**config.mk**
```make
export PLATFORM = ihp-sg13g2
export DESIGN_NAME = ddr3_cmd_rx
export DESIGN_NICKNAME = d
export VERILOG_FILES = /design/src/rtl/ddr3_cmd_rx.sv
export SDC_FILE = /design/constraint.sdc
export NUM_CORES = 1
export LEC_CHECK = 0
export ABC_CLOCK_PERIOD_IN_PS = 1950
export BUFFER_PORTS_ARGS = -buffer_cell sg13g2_buf_2
export CAP_MARGIN = 40
export CORE_ASPECT_RATIO = 0.8
export CORE_MARGIN = 35
export CORE_UTILIZATION = 30
export DETAILED_ROUTE_END_ITERATION = 10
export GPL_TIMING_DRIVEN = 1
export HOLD_SLACK_MARGIN = 0.05
export MAX_ROUTING_LAYER = Metal4
export SYNTH_ARGS = -nofsm -noshare
export SYNTH_HDL_FRONTEND = slang
export SYNTH_SLANG_ARGS = --single-unit
```
**constraint.sdc**
```tcl
create_clock -name clk -period 1.95 [get_ports clk]
set_input_delay 0.39 -clock clk [delete_from_list [all_inputs] [get_ports clk]]
set_output_delay 0.39 -clock clk [all_outputs]
set_load 0.01 [all_outputs]
```
**src/rtl/ddr3_cmd_rx.sv**
```systemverilog
// DDR3 command-bus receiver for the TB memory model: decodes each command, tracks per-bank
// row state and tRCD/tRP/tRAS/tRFC timing, flags protocol errors and returns reads after CL.
package ddr3_cmd_rx_pkg;
   typedef enum logic [2:0] {
      CMD_NOP = 3'd0,
      CMD_ACT = 3'd1,
      CMD_RD  = 3'd2,
      CMD_WR  = 3'd3,
      CMD_PRE = 3'd4
   } ddr3_cmd_t;

   typedef struct packed {
      logic        valid;
      logic [1:0]  ba;
      logic [12:0] col;
   } rd_ent_t;
endpackage

module ddr3_cmd_rx
   import ddr3_cmd_rx_pkg::*;
#(
   parameter int T_RCD = 3,
   parameter int T_RP  = 3,
   parameter int T_RAS = 8,
   parameter int T_RFC = 20,
   parameter int CL    = 5    // legal range 2..16
) (
   input  logic        clk,
   input  logic        rst_n,
   input  logic        ddr3_ras_n,
   input  logic        ddr3_cas_n,
   input  logic        ddr3_we_n,
   input  logic [1:0]  ddr3_ba,
   input  logic [12:0] ddr3_addr,
   input  logic        err_clr,
   output logic        cmd_valid,
   output ddr3_cmd_t   cmd_type,
   output logic        cmd_refresh,
   output logic [1:0]  cmd_ba,
   output logic [12:0] cmd_addr,
   output logic [3:0]  bank_open,
   output logic        rd_valid,
   output logic [1:0]  rd_ba,
   output logic [12:0] rd_col,
   output logic [7:0]  err_pulse,
   output logic [7:0]  err_sticky
);

   localparam int T_MAX_A = (T_RCD > T_RP) ? T_RCD : T_RP;
   localparam int T_MAX_B = (T_RAS > T_RFC) ? T_RAS : T_RFC;
   localparam int T_MAX   = (T_MAX_A > T_MAX_B) ? T_MAX_A : T_MAX_B;
   localparam int CW      = $clog2(T_MAX) + 1;

   localparam logic [CW-1:0] CNT_SAT = '1;
   localparam logic [CW-1:0] CNT_ONE = CW'(1);
   localparam logic [CW-1:0] RCD_C   = CW'(T_RCD);
   localparam logic [CW-1:0] RP_C    = CW'(T_RP);
   localparam logic [CW-1:0] RAS_C   = CW'(T_RAS);
   localparam logic [CW-1:0] RFC_C   = CW'(T_RFC);

   localparam logic [1:0] ST_IDLE        = 2'd0;
   localparam logic [1:0] ST_ACTIVATING  = 2'd1;
   localparam logic [1:0] ST_ACTIVE      = 2'd2;
   localparam logic [1:0] ST_PRECHARGING = 2'd3;

   // Counters hold "edges since the last accepted ACT/PRE/REF", saturating so that
   // an untouched bank always reads as having met every constraint.
   logic [1:0]    bank_st [4];
   logic [CW-1:0] act_cnt [4];
   logic [CW-1:0] pre_cnt [4];
   logic [CW-1:0] ref_cnt;
   rd_ent_t       rd_pipe [CL];

   logic [2:0]  pins;
   logic        is_act, is_rd, is_wr, is_pre, is_ref, is_ill, is_nop;
   ddr3_cmd_t   type_d;
   logic [7:0]  err_d;
   logic [3:0]  pre_sel;
   logic        accept;

   function automatic logic [CW-1:0] sat_inc(input logic [CW-1:0] v);
      return (v == CNT_SAT) ? v : v + CNT_ONE;
   endfunction

   function automatic logic row_busy(input logic [1:0] st);
      return (st == ST_ACTIVATING) || (st == ST_ACTIVE);
   endfunction

   assign pins = {ddr3_ras_n, ddr3_cas_n, ddr3_we_n};

   // NOTE: every signal written here gets a default first, so no latch is inferred.
   always_comb begin
      is_act = 1'b0;
      is_rd  = 1'b0;
      is_wr  = 1'b0;
      is_pre = 1'b0;
      is_ref = 1'b0;
      is_ill = 1'b0;
      is_nop = 1'b0;
      type_d = CMD_NOP;
      case (pins)
         3'b011:  begin is_act = 1'b1; type_d = CMD_ACT; end
         3'b101:  begin is_rd  = 1'b1; type_d = CMD_RD;  end
         3'b100:  begin is_wr  = 1'b1; type_d = CMD_WR;  end
         3'b010:  begin is_pre = 1'b1; type_d = CMD_PRE; end
         3'b001:  is_ref = 1'b1;
         3'b111:  is_nop = 1'b1;
         default: is_ill = 1'b1;
      endcase
   end

   always_comb begin
      err_d   = '0;
      pre_sel = '0;
      if (!is_nop && (ref_cnt < RFC_C)) err_d[3] = 1'b1;
      if (is_act) begin
         if (row_busy(bank_st[ddr3_ba])) err_d[4] = 1'b1;
         if (pre_cnt[ddr3_ba] < RP_C)    err_d[1] = 1'b1;
      end
      if (is_rd || is_wr) begin
         if (!row_busy(bank_st[ddr3_ba]))    err_d[5] = 1'b1;
         else if (act_cnt[ddr3_ba] < RCD_C)  err_d[0] = 1'b1;
      end
      // PRE only acts on banks with a row open; idle/precharging targets are silent no-ops.
      if (is_pre) begin
         for (int b = 0; b < 4; b++) begin
            if (ddr3_addr[10] || (ddr3_ba == 2'(b))) pre_sel[b] = row_busy(bank_st[b]);
            if (pre_sel[b] && (act_cnt[b] < RAS_C)) err_d[2] = 1'b1;
         end
      end
      if (is_ref) begin
         for (int b = 0; b < 4; b++) begin
            if (bank_st[b] != ST_IDLE) err_d[6] = 1'b1;
         end
      end
      if (is_ill) err_d[7] = 1'b1;
   end

   assign accept = !is_nop && (err_d == '0);

   // NOTE: state is updated with non-blocking assignments so every flop sees pre-edge values.
   always_ff @(posedge clk or negedge rst_n) begin
      if (!rst_n) begin
         for (int b = 0; b < 4; b++) begin
            bank_st[b] <= ST_IDLE;
            act_cnt[b] <= CNT_SAT;
            pre_cnt[b] <= CNT_SAT;
         end
      end else begin
         for (int b = 0; b < 4; b++) begin
            act_cnt[b] <= sat_inc(act_cnt[b]);
            pre_cnt[b] <= sat_inc(pre_cnt[b]);
            if (accept && is_act && (ddr3_ba == 2'(b))) begin
               act_cnt[b] <= CNT_ONE;
               bank_st[b] <= (RCD_C <= CNT_ONE) ? ST_ACTIVE : ST_ACTIVATING;
            end else if (accept && pre_sel[b]) begin
               pre_cnt[b] <= CNT_ONE;
               bank_st[b] <= (RP_C <= CNT_ONE) ? ST_IDLE : ST_PRECHARGING;
            end else if ((bank_st[b] == ST_ACTIVATING) && (sat_inc(act_cnt[b]) >= RCD_C)) begin
               bank_st[b] <= ST_ACTIVE;
            end else if ((bank_st[b] == ST_PRECHARGING) && (sat_inc(pre_cnt[b]) >= RP_C)) begin
               bank_st[b] <= ST_IDLE;
            end
         end
      end
   end

   always_ff @(posedge clk or negedge rst_n) begin
      if (!rst_n) begin
         ref_cnt <= CNT_SAT;
      end else if (accept && is_ref) begin
         ref_cnt <= CNT_ONE;
      end else begin
         ref_cnt <= sat_inc(ref_cnt);
      end
   end

   always_ff @(posedge clk or negedge rst_n) begin
      if (!rst_n) begin
         cmd_valid   <= 1'b0;
         cmd_type    <= CMD_NOP;
         cmd_refresh <= 1'b0;
         cmd_ba      <= '0;
         cmd_addr    <= '0;
         err_pulse   <= '0;
         err_sticky  <= '0;
      end else begin
         cmd_valid   <= !is_nop;
         cmd_type    <= type_d;
         cmd_refresh <= is_ref;
         cmd_ba      <= is_nop ? 2'b00 : ddr3_ba;
         cmd_addr    <= is_nop ? 13'h0 : ddr3_addr;
         err_pulse   <= err_d;
         err_sticky  <= err_clr ? 8'h00 : (err_sticky | err_d);
      end
   end

   // NOTE: the whole read pipe is reset, not just the valid bits, so in-flight reads
   // vanish on reset and the rd_* outputs read zero afterwards.
   always_ff @(posedge clk or negedge rst_n) begin
      if (!rst_n) begin
         for (int i = 0; i < CL; i++) rd_pipe[i] <= '0;
      end else begin
         rd_pipe[0] <= (accept && is_rd) ? rd_ent_t'{1'b1, ddr3_ba, ddr3_addr} : '0;
         for (int i = 1; i < CL; i++) rd_pipe[i] <= rd_pipe[i-1];
      end
   end

   assign rd_valid = rd_pipe[CL-1].valid;
   assign rd_ba    = rd_pipe[CL-1].ba;
   assign rd_col   = rd_pipe[CL-1].col;

   always_comb begin
      for (int b = 0; b < 4; b++) bank_open[b] = (bank_st[b] == ST_ACTIVE);
   end

endmodule

```
### Word level (Yosys, flattened, before mapping)

Cells that the tools add are included.

* add/sub/neg operators: 9
* magnitude comparators: 16
* equality and inequality tests: 33
* muxes and demuxes: 88
* bitwise gates (word level): 2
* reductions and logical operators: 47

Operators by type and width (count)
* $mux 6: 26
* $add 6x1->6 const B: 9
* $eq 6x6->1 const B: 9
* $ge 6x2->1 const B: 8
* $mux 2: 19
* $mux 1: 35
* $logic_and 1x1->1: 25
* $bmux 6 s2: 2
* $lt 6x4->1 const B: 4
* $eq 2x2->1 const B: 11
* $mux 16: 1
* $reduce_bool 4->1: 4
* $mux 13: 1
* $eq 2x1->1 const B: 6
* $lt 6x2->1 const B: 2
* $pmux 3 s4: 1
* $logic_or 1x1->1: 10
* $eq 3x3->1 const B: 3
* $logic_not 8->1: 1
* $mux 8: 1
* $or 8x8->8: 1
* $reduce_bool 2->1: 4
* $eq 3x2->1 const B: 2
* $lt 6x5->1 const B: 1
* 9 further kinds: 9

* flip-flop bits (word level): 178
* bits of input ports: 21
* word-level logic and storage cells: 230

### Depth between registers and ports, before layout

Gate-level depths: netlist of the first run.

* word-level depth: 15
* mapped depth: 9
* mapped depth without buffers: 6

### Least setup slack after synthesis of the first run

OpenSTA, ideal clock, no wires.

* path kind: input port to flip-flop
* start point: input ddr3_ba[1]
* end point: register rd_pipe[70] (netlist bit)
* library setup time: 0.116 ns
* data arrival time: 1.421 ns
* required time: 1.834 ns
* setup slack: 0.413 ns
* stages: 8
* path buffers: 3
* cell sequence: buf_8 > mux4_1 > buf_4 > and2_2 > or2_1 > nor4_2 > buf_8 > and2_1

* elaborated cells between the ends (all ways): 53
* classes of those cells: order compare: 2; eq/ne: 5; mux: 32; bitwise: 1; reduce/logical: 13

RTL lines
* start, declared: line 33 `input logic [1:0] ddr3_ba,`
* $not 2->3 (not written as such) (*): line 121 `if (!row_busy(bank_st[ddr3_ba])) err_d[5] = 1'b1;`
* $bmux 2 s2 (*): line 121
* $mux 2 (not written as such) (*) (2 in series): line 121
* $eq 2x1->1 / $eq 2x2->1 (equally long branches): line 86 `return (st == ST_ACTIVATING) || (st == ST_ACTIVE);`
* $logic_or 1x1->1 (*): line 86
* $mux 1 (*): line 121
* $mux 1 (*): line 120 `if (is_rd || is_wr) begin`
* via err_d[5]: line 77 `logic [7:0] err_d;`
* $logic_not 8->1 (*): line 139 `assign accept = !is_nop && (err_d == '0);`
* $logic_and 1x1->1 (*): line 139
* $logic_and 1x1->1 (*): line 204 `rd_pipe[0] <= (accept && is_rd) ? rd_ent_t'{1'b1, ddr3_ba, ddr3_addr} : '0;`
* $mux 16 (*): line 204
* end, declared: line 72 `rd_ent_t rd_pipe [CL];`

The timed path passes the listed nets; every way through them passes the cells marked *. The select of a mux whose other input is x is not followed.
A chain may end at the register's enable or synchronous reset.

### Worst setup path after layout of the first run

* start point: register bank_st[1] (netlist bit)
* end point: register rd_pipe[68] (netlist bit)

* longest elaborated chain between the ends: 11
* elaborated cells between the ends (all ways): 27
* classes of those cells: eq/ne: 4; mux: 16; reduce/logical: 7

Ends and longest elaborated chain
* start, declared: line 68 `logic [1:0] bank_st [4];`
* start signal, assigned by index: line 155 `bank_st[b] <= (RCD_C <= CNT_ONE) ? ST_ACTIVE : ST_ACTIVATING;`
* start signal, assigned by index: line 158 `bank_st[b] <= (RP_C <= CNT_ONE) ? ST_IDLE : ST_PRECHARGING;`
* $bmux 2 s2 (*): line 121
* $mux 2 (not written as such) (*) (2 in series): line 121
* $eq 2x1->1 / $eq 2x2->1 (equally long branches): line 86
* $logic_or 1x1->1 (*): line 86
* $mux 1 (*): line 121
* $mux 1 (*): line 120
* via err_d[5]: line 77
* $logic_not 8->1 (*): line 139
* $logic_and 1x1->1 (*): line 139
* $logic_and 1x1->1 (*): line 204
* $mux 16 (*): line 204

Marked as above.

==> metrics.md, run 1 <==
| Metric | Value |
|---|---|
| Status | `finished with violations` |
| Violated checks | `max-fanout violations` |
| Post-Syn Area | `12500 µm²` |
| Worst path arrival time | `1940 ps` |
| NetSw | `2.24 mW` |
| Highest-count cells in the layout ignoring fill and taps | `178 x dfrbpq_1, 79 x buf_2, 48 x o21ai_1, 43 x nor2_1, 42 x buf_1` |
| Reg power frac | `0.565` |
| ANT nets after route | `0` |
| Syn Inst Count | `577` |
| Internal power | `roughly 9 mW` |
| CTS tree | `built` |
| Hpwl dp | `15800 µm` |
| Setup TNS | `0 ps` |
| Final period util | `0.865` |
| Vias | `4282` |
| Peak supply drop | `between 0.009 and 0.01 V` |
| Power density over cell area | `768 nW/µm²` |
| Post-CTS Hold Buffers | `0` |
| Register area share after synthesis | `0.699` |
| 1st-iter DRT viols | `206` |
| Gpl congestion | `0.594` |
| Worst-path clk slew | `approximately 30 ps` |
| Post-CTS setup buffers | `0` |
| Hold path cells | `2` |
| Vias in the first global route | `approximately 4.5k` |
| R2R depth | `7` |
| Minimum hold slack | `171 ps` |
| Final Non-Filler Cells | `719` |
| GRT overflow | `0` |
| Fin crit period | `1690 ps` |
| Chip Width | `298 µm` |
| Static leakage | `~1700 nW` |
| Final setup fails | `0` |
| Total of max-cap violations | `0` |
| First-pass GRT wire length | `~32000 µm` |
| Hold Fails Final Rpt | `0` |
| Post-Syn Nets | `~600` |
| CP Class | `flip-flop to flip-flop` |
| Skew final | `11.4 ps` |
| Chip Height | `252 µm` |
| Final #Nets | `728` |
| YS warnings | `1` |
| Die ar. | `75200 µm²` |
| Fin. max-slew vios | `0` |
| Setup slack, reg-to-reg | `between 200 and 300 ps` |
| Post-Route Utilization | `0.363` |
| Hold Path Sink | `cmd_addr[6]` |
| CTS max path bufs | `3` |
| I/O pin cnt | `just under 80` |
| P&R area growth vs syn | `17.5%` |
| Commonest non-fill, non-tap cell in the layout | `dfrbpq_1` |
| # rows | `47` |
| Drt total wl | `approximately 21000 µm` |
| Root Buffer | `buf_8` |
| Post-route DRC | `0` |
| Post-cts resize count | `0` |
| FF-to-FF End | `rd_pipe[68]` |
| # diodes | `0` |
| Clock share of power | `0.321` |
| Critical path origin | `bank_st[1]` |
| Placed insts | `approximately 660` |
| Synth cell types | `28` |
| RSZ-0062 raised after global routing | `false` |
| Clock Sinks | `178` |
| Max Freq | `593 MHz` |
| Initial antenna violation count | `0` |
| Comb pwr share | `0.114` |
| Tapcell count | `0` |
| PortBufs | `76` |
| Hold path startpoint | `ddr3_addr[6]` |
| RR Startpoint | `bank_st[1]` |
| Synth Flop Type | `dfrbpq_1` |
| Layout cell share with drive strength beyond 1 | `0.182` |
| CP Capture Type | `flip-flop` |
| Worst Path Required | `2200 ps` |
| Vias per cell | `5.96` |
| Pins over their fanout limit | `1` |
| Largest net degree at the start of global routing | `17` |
| Sw Share | `0.199` |
| CP Launch Type | `flip-flop` |
| Slew HR | `0.875` |
| Crit-path max FO | `8` |
| Total track usage | `0.0515` |
| Number of synthesized register bits | `178` |
| H-Tree Depth | `5` |
| CTS Buf Count | `49` |
| Avg Cell Area, Syn | `approximately 22 µm²` |
| Clock latency on the worst-skew pair | `370 ps` |
| Core Region | `40400 µm²` |
| Initial Utilization | `0.309` |
| Wirelength per Cell | `between 20 and 30 µm` |
| Worst Hold Class | `input port to flip-flop` |
| Worst-Margin Slew | `314 ps` |
| Router iterations before antenna repair | `5` |
==> cells in the mapped netlist (14+ instances only) <==
cell,instances,area [µm²]
dfrbpq_1,178,8720
nand2b_1,28,254
nand3_1,30,272
nor2_1,43,312
a21oi_1,19,172
nor3_1,21,191
inv_1,14,76.2
and2_1,41,372
o21ai_1,48,435
buf_1,31,225
nor2b_1,15,136
nand2_1,41,298
==> through the flow <==
step / cell area [µm²] / total power, mW / worst slack, ps
floorplan: 12500 / 7.31 / 413
finish: 14700 / 11.3 / 264
CTS: 14700 / 11.3 / 270
detailed placement: 13100 / 7.70 / 103
global placement: 13100 / 7.65 / 171
global route: 14700 / 11.7 / 89.2
==> state kept, by name, indices dropped and copies added (netlist names) <==
name         cells
err_pulse        8
cmd_refresh      1
rd_pipe         64
ref_cnt          6
cmd_addr        13
bank_st          8
act_cnt         24
rd_valid         1
rd_ba            2
cmd_valid        1
err_sticky       8
cmd_ba           2
rd_col          13
cmd_type         3
pre_cnt         24
==> per-layer routing <==
layer   wire [µm]  global-route usage  share of wire
Metal2      11500              0.0935           0.55
Metal5          0                   -              0
Metal3       9020              0.0589           0.43
Metal4        489            0.000443          0.023
==> critical path, cell delays in order, from the launching register on <==
cell,delay [ps]
dfrbpq_1,280
xnor2_1,170
mux4_1,330
and2_2,140
or2_1,120
nor4_2,210
buf_1,210
and2_1,120
==> cells by family (layout without fill, tap and decap cells) <==
group | count (synthesis) | after routing | share of synthesized area
AND/OR/NAND/NOR | 246 | 246 | 0.173
flip-flops | 178 | 178 | 0.699
AO/OA/AOI/OAI | 73 | 73 | 0.0554
buffers and inverters | 57 | 199 | 0.0417
XOR/XNOR | 20 | 20 | 0.0233
multiplexers | 3 | 3 | 0.00756
==> power by group through the flow <==
stage / clock, mW / combinational (mW) / sequential, mW
final: 3.62 / 1.28 / 6.36
after detailed placement: 0 / 1.30 / 6.40
after global routing: 3.84 / 1.46 / 6.43
after floorplan: 0 / 1.08 / 6.23
after global placement: 0 / 1.27 / 6.38
after CTS: 3.66 / 1.30 / 6.36
==> worst max-delay path by stage <==
stage,to,slack [ps],depth (start not counted)
6_report,rd_pipe[68],260,7
5_1_grt,rd_pipe[71],90,7
4_1_cts,rd_pipe[68],270,7
3_5_place_dp,rd_pipe[70],100,8
3_3_place_gp,act_cnt[0],170,9
2_1_floorplan,rd_pipe[70],410,8
==> area by class of cell <==
class	instances	area, µm²
clock buffers	49	1500
multi-input cells	342	3240
repair buffers	122	1050
clock inverters	14	76.2
flip-flops and latches	178	8720
fillers	2491	25800
inverters	14	76.2
No activity file was read; power rests on OpenSTA's default activity.
==> run 2, diff against run 1 <==
--- a/config.mk
+++ b/config.mk
@@ -6,12 +6,13 @@
 export NUM_CORES = 1
 export LEC_CHECK = 0
 export ABC_CLOCK_PERIOD_IN_PS = 1950
-export BUFFER_PORTS_ARGS = -buffer_cell sg13g2_buf_2
 export CAP_MARGIN = 40
 export CORE_ASPECT_RATIO = 0.8
 export CORE_MARGIN = 35
 export CORE_UTILIZATION = 30
+export CTS_BUF_LIST = sg13g2_buf_8
 export DETAILED_ROUTE_END_ITERATION = 10
+export DONT_BUFFER_PORTS = 1
 export GPL_TIMING_DRIVEN = 1
 export HOLD_SLACK_MARGIN = 0.05
 export MAX_ROUTING_LAYER = Metal4
==> metrics.md, run 2 (synthesis gave the netlist of run 1 again) <==
| Metric | Value |
|---|---|
| Status | `finished with violations (unchanged)` |
| Violated checks | `max-fanout violations (unchanged)` |
| Die ar. | `75200 µm² (unchanged)` |
| Worst Hold Class | `input port to flip-flop (unchanged)` |
| Initial antenna violation count | `0 (unchanged)` |
| Chip Height | `252 µm (unchanged)` |
| ANT nets after route | `0 (unchanged)` |
| Placed cell areas | `12100 µm² (was 13100 µm²)` |
| Post-route cell area | `13300 µm² (was 14700 µm²)` |
| Final period util | `0.866 (was 0.865)` |
| Setup TNS | `0 ps (unchanged)` |
| Hold Path Sink | `err_sticky[3] (was cmd_addr[6])` |
| Peak supply drop | `0.00755 V (was 0.00961 V)` |
| Largest net degree at the start of global routing | `179 (was 17)` |
| Initial Utilization | `0.309 (unchanged)` |
| Worst-path clk slew | `30 ps (about the same)` |
| Fin. max-slew vios | `0 (unchanged)` |
| Gpl congestion | `0.585 (was 0.594)` |
| Final setup fails | `0 (unchanged)` |
| Worst-Margin Slew | `327 ps (was 314 ps)` |
| Worst path arrival time | `1870 ps (was 1940 ps)` |
| CP Launch Type | `flip-flop (unchanged)` |
| Largest stage delay on the critical path | `340 ps (was 330 ps)` |
| Drt total wl | `19900 µm (was 21000 µm)` |
| Crit-path max FO | `8 (unchanged)` |
| 1st-iter DRT viols | `206 (unchanged)` |
| Clock latency on the worst-skew pair | `300 ps (was 370 ps)` |
| RSZ-0062 raised after global routing | `false (unchanged)` |
| First-pass GRT wire length | `30200 µm (was 32300 µm)` |
| Largest Register | `rd_pipe (unchanged)` |
| PortBufs | `0 (was 76)` |
| Post-route DRC | `0 (unchanged)` |
| Power density over cell area | `780 nW/µm² (was 768 nW/µm²)` |
| Slew HR | `0.869 (was 0.875)` |
| Core Region | `40400 µm² (unchanged)` |
| Static leakage | `1780 nW (was 1710 nW)` |
| FF-to-FF End | `rd_pipe[70] (was rd_pipe[68])` |
| Cell Chain, Critical Path | `xnor2_1 > mux4_1 > and2_2 > or2_1 > nor4_2 > buf_1 > and2_1 (unchanged)` |
| Hold path startpoint | `err_clr (was ddr3_addr[6])` |
| Final Non-Filler Cells | `605 (was 719)` |
| CTS tree | `built (unchanged)` |
| Final #Nets | `614 (was 728)` |
| RR Startpoint | `bank_st[0] (was bank_st[1])` |
| # diodes | `0 (unchanged)` |
| Chip Width | `298 µm (unchanged)` |
| P&R area growth vs syn | `6.78% (was 17.5%)` |
| Commonest non-fill, non-tap cell in the layout | `dfrbpq_1 (unchanged)` |
| Placed insts | `542 (was 656)` |
| Post-CTS Hold Buffers | `0 (unchanged)` |
| Root Buffer | `buf_8 (unchanged)` |
| Total track usage | `0.0481 (was 0.0515)` |
| # rows | `47 (unchanged)` |
| Reg area | `8720 µm² (unchanged)` |
| Multi-input gate area | `3240 µm² (unchanged)` |
| Vias | `3942 (was 4282)` |
| H-Tree Depth | `5 (unchanged)` |
| Largest regs | `rd_pipe x64, act_cnt x24, pre_cnt x24 (unchanged)` |
| CTS Buf Count | `49 (unchanged)` |
| Place WS | `272 ps (was 103 ps)` |
| R2R depth | `7 (unchanged)` |
| Wirelength per Cell | `32.9 µm (was 29.2 µm)` |
| GRT overflow | `0 (unchanged)` |
| Highest-count cells in the layout ignoring fill and taps | `178 x dfrbpq_1, 49 x buf_8, 48 x o21ai_1, 43 x nor2_1 (was 178 x dfrbpq_1, 79 x buf_2, 48 x o21ai_1, 43 x nor2_1, 42 x buf_1)` |
| CP Class | `flip-flop to flip-flop (unchanged)` |
| Tapcell count | `0 (unchanged)` |
| Clock Sinks | `178 (unchanged)` |
| Skew final | `5.85 ps (was 11.4 ps)` |
| CTS max path bufs | `3 (unchanged)` |
| Post-cts resize count | `0 (unchanged)` |
| Pins over their fanout limit | `1 (unchanged)` |
| Router iterations before antenna repair | `4 (was 5)` |
| Hold path cells | `1 (was 2)` |
| Max reg flops | `64 (unchanged)` |
| I/O pin cnt | `77 (unchanged)` |
| Max Freq | `592 MHz (was 593 MHz)` |
| Setup slack, reg-to-reg | `260 ps (about the same)` |
| Fill cell count | `2518 (was 2491)` |
| Layout cell share with drive strength beyond 1 | `0.0843 (was 0.182)` |
| Crit-path slowest cell | `mux4_1 (unchanged)` |
| Total of max-cap violations | `0 (unchanged)` |
| Vias per cell | `6.52 (was 5.96)` |
| Post-CTS setup buffers | `0 (unchanged)` |
| Vias in the first global route | `4090 (was 4538)` |
| Final worst setup slack | `261 ps (was 264 ps)` |
| CP Capture Type | `flip-flop (unchanged)` |
| Hpwl dp | `14100 µm (was 15800 µm)` |
| Fin crit period | `1690 ps (about the same)` |
| Worst Path Required | `2130 ps (was 2200 ps)` |
| Hold Fails Final Rpt | `0 (unchanged)` |
run 2: changes by cell type in the layout (fill, tap and decap cells not counted), sizes merged:
cell	delta
buf	-114
run 2: metal layers:
layer | vias up | part of all wire | GRT usage | routed length, µm
Metal4 | 0 | 0.021 | 0.000830 | 424
Metal1 | 2093 | - | - | -
Metal3 | 54 | 0.44 | 0.0556 | 8690
Metal2 | 1795 | 0.54 | 0.0860 | 10800
Metal5 | - | 0 | - | 0
run 2: per-stage QoR:
step	hold WS, ps	total power [mW]	utilization
after floorplan	184	7.31	-
after CTS	132	10.5	0.330
after detailed placement	184	7.53	0.299
after global placement	184	7.50	0.299
final	145	10.4	0.330
after global routing	114	10.8	0.330
run 2: power by group:
part           total, mW  internal [mW]  switching (mW)
registers           6.38           5.92           0.463
logic               1.10          0.568           0.535
clock network       2.91           1.86            1.05
total               10.4           8.35            2.05
run 2: worst max-delay path by stage:
| stage | start | end | slack [ps] | cells after the start |
|---|---|---|---|---|
| CTS | bank_st[0] | rd_pipe[70] | 280 | 7 |
| detailed placement | ddr3_addr[10] | act_cnt[0] | 270 | 7 |
| finish | bank_st[0] | rd_pipe[70] | 260 | 7 |
| floorplan | ddr3_ba[1] | rd_pipe[70] | 410 | 8 |
| global placement | bank_st[0] | rd_pipe[70] | 320 | 7 |
| global route | bank_st[0] | rd_pipe[70] | 120 | 7 |
run 2: final cells by class:
cell class,instances,area share
Timing Repair Buffer,8,0.00436
Multi-Input combinational cell,342,0.243
Inverter,14,0.00572
Clock buffer,49,0.0867
Sequential cell,178,0.655
Clock inverter,14,0.00572
run 2: critical path: cells and delay by family, from the launching register on:
family / cells / cell delay (ps)
AND/OR/NAND/NOR: 4 / 600
multiplexers: 1 / 340
flip-flops: 1 / 270
buffers and inverters: 1 / 200
XOR/XNOR: 1 / 170
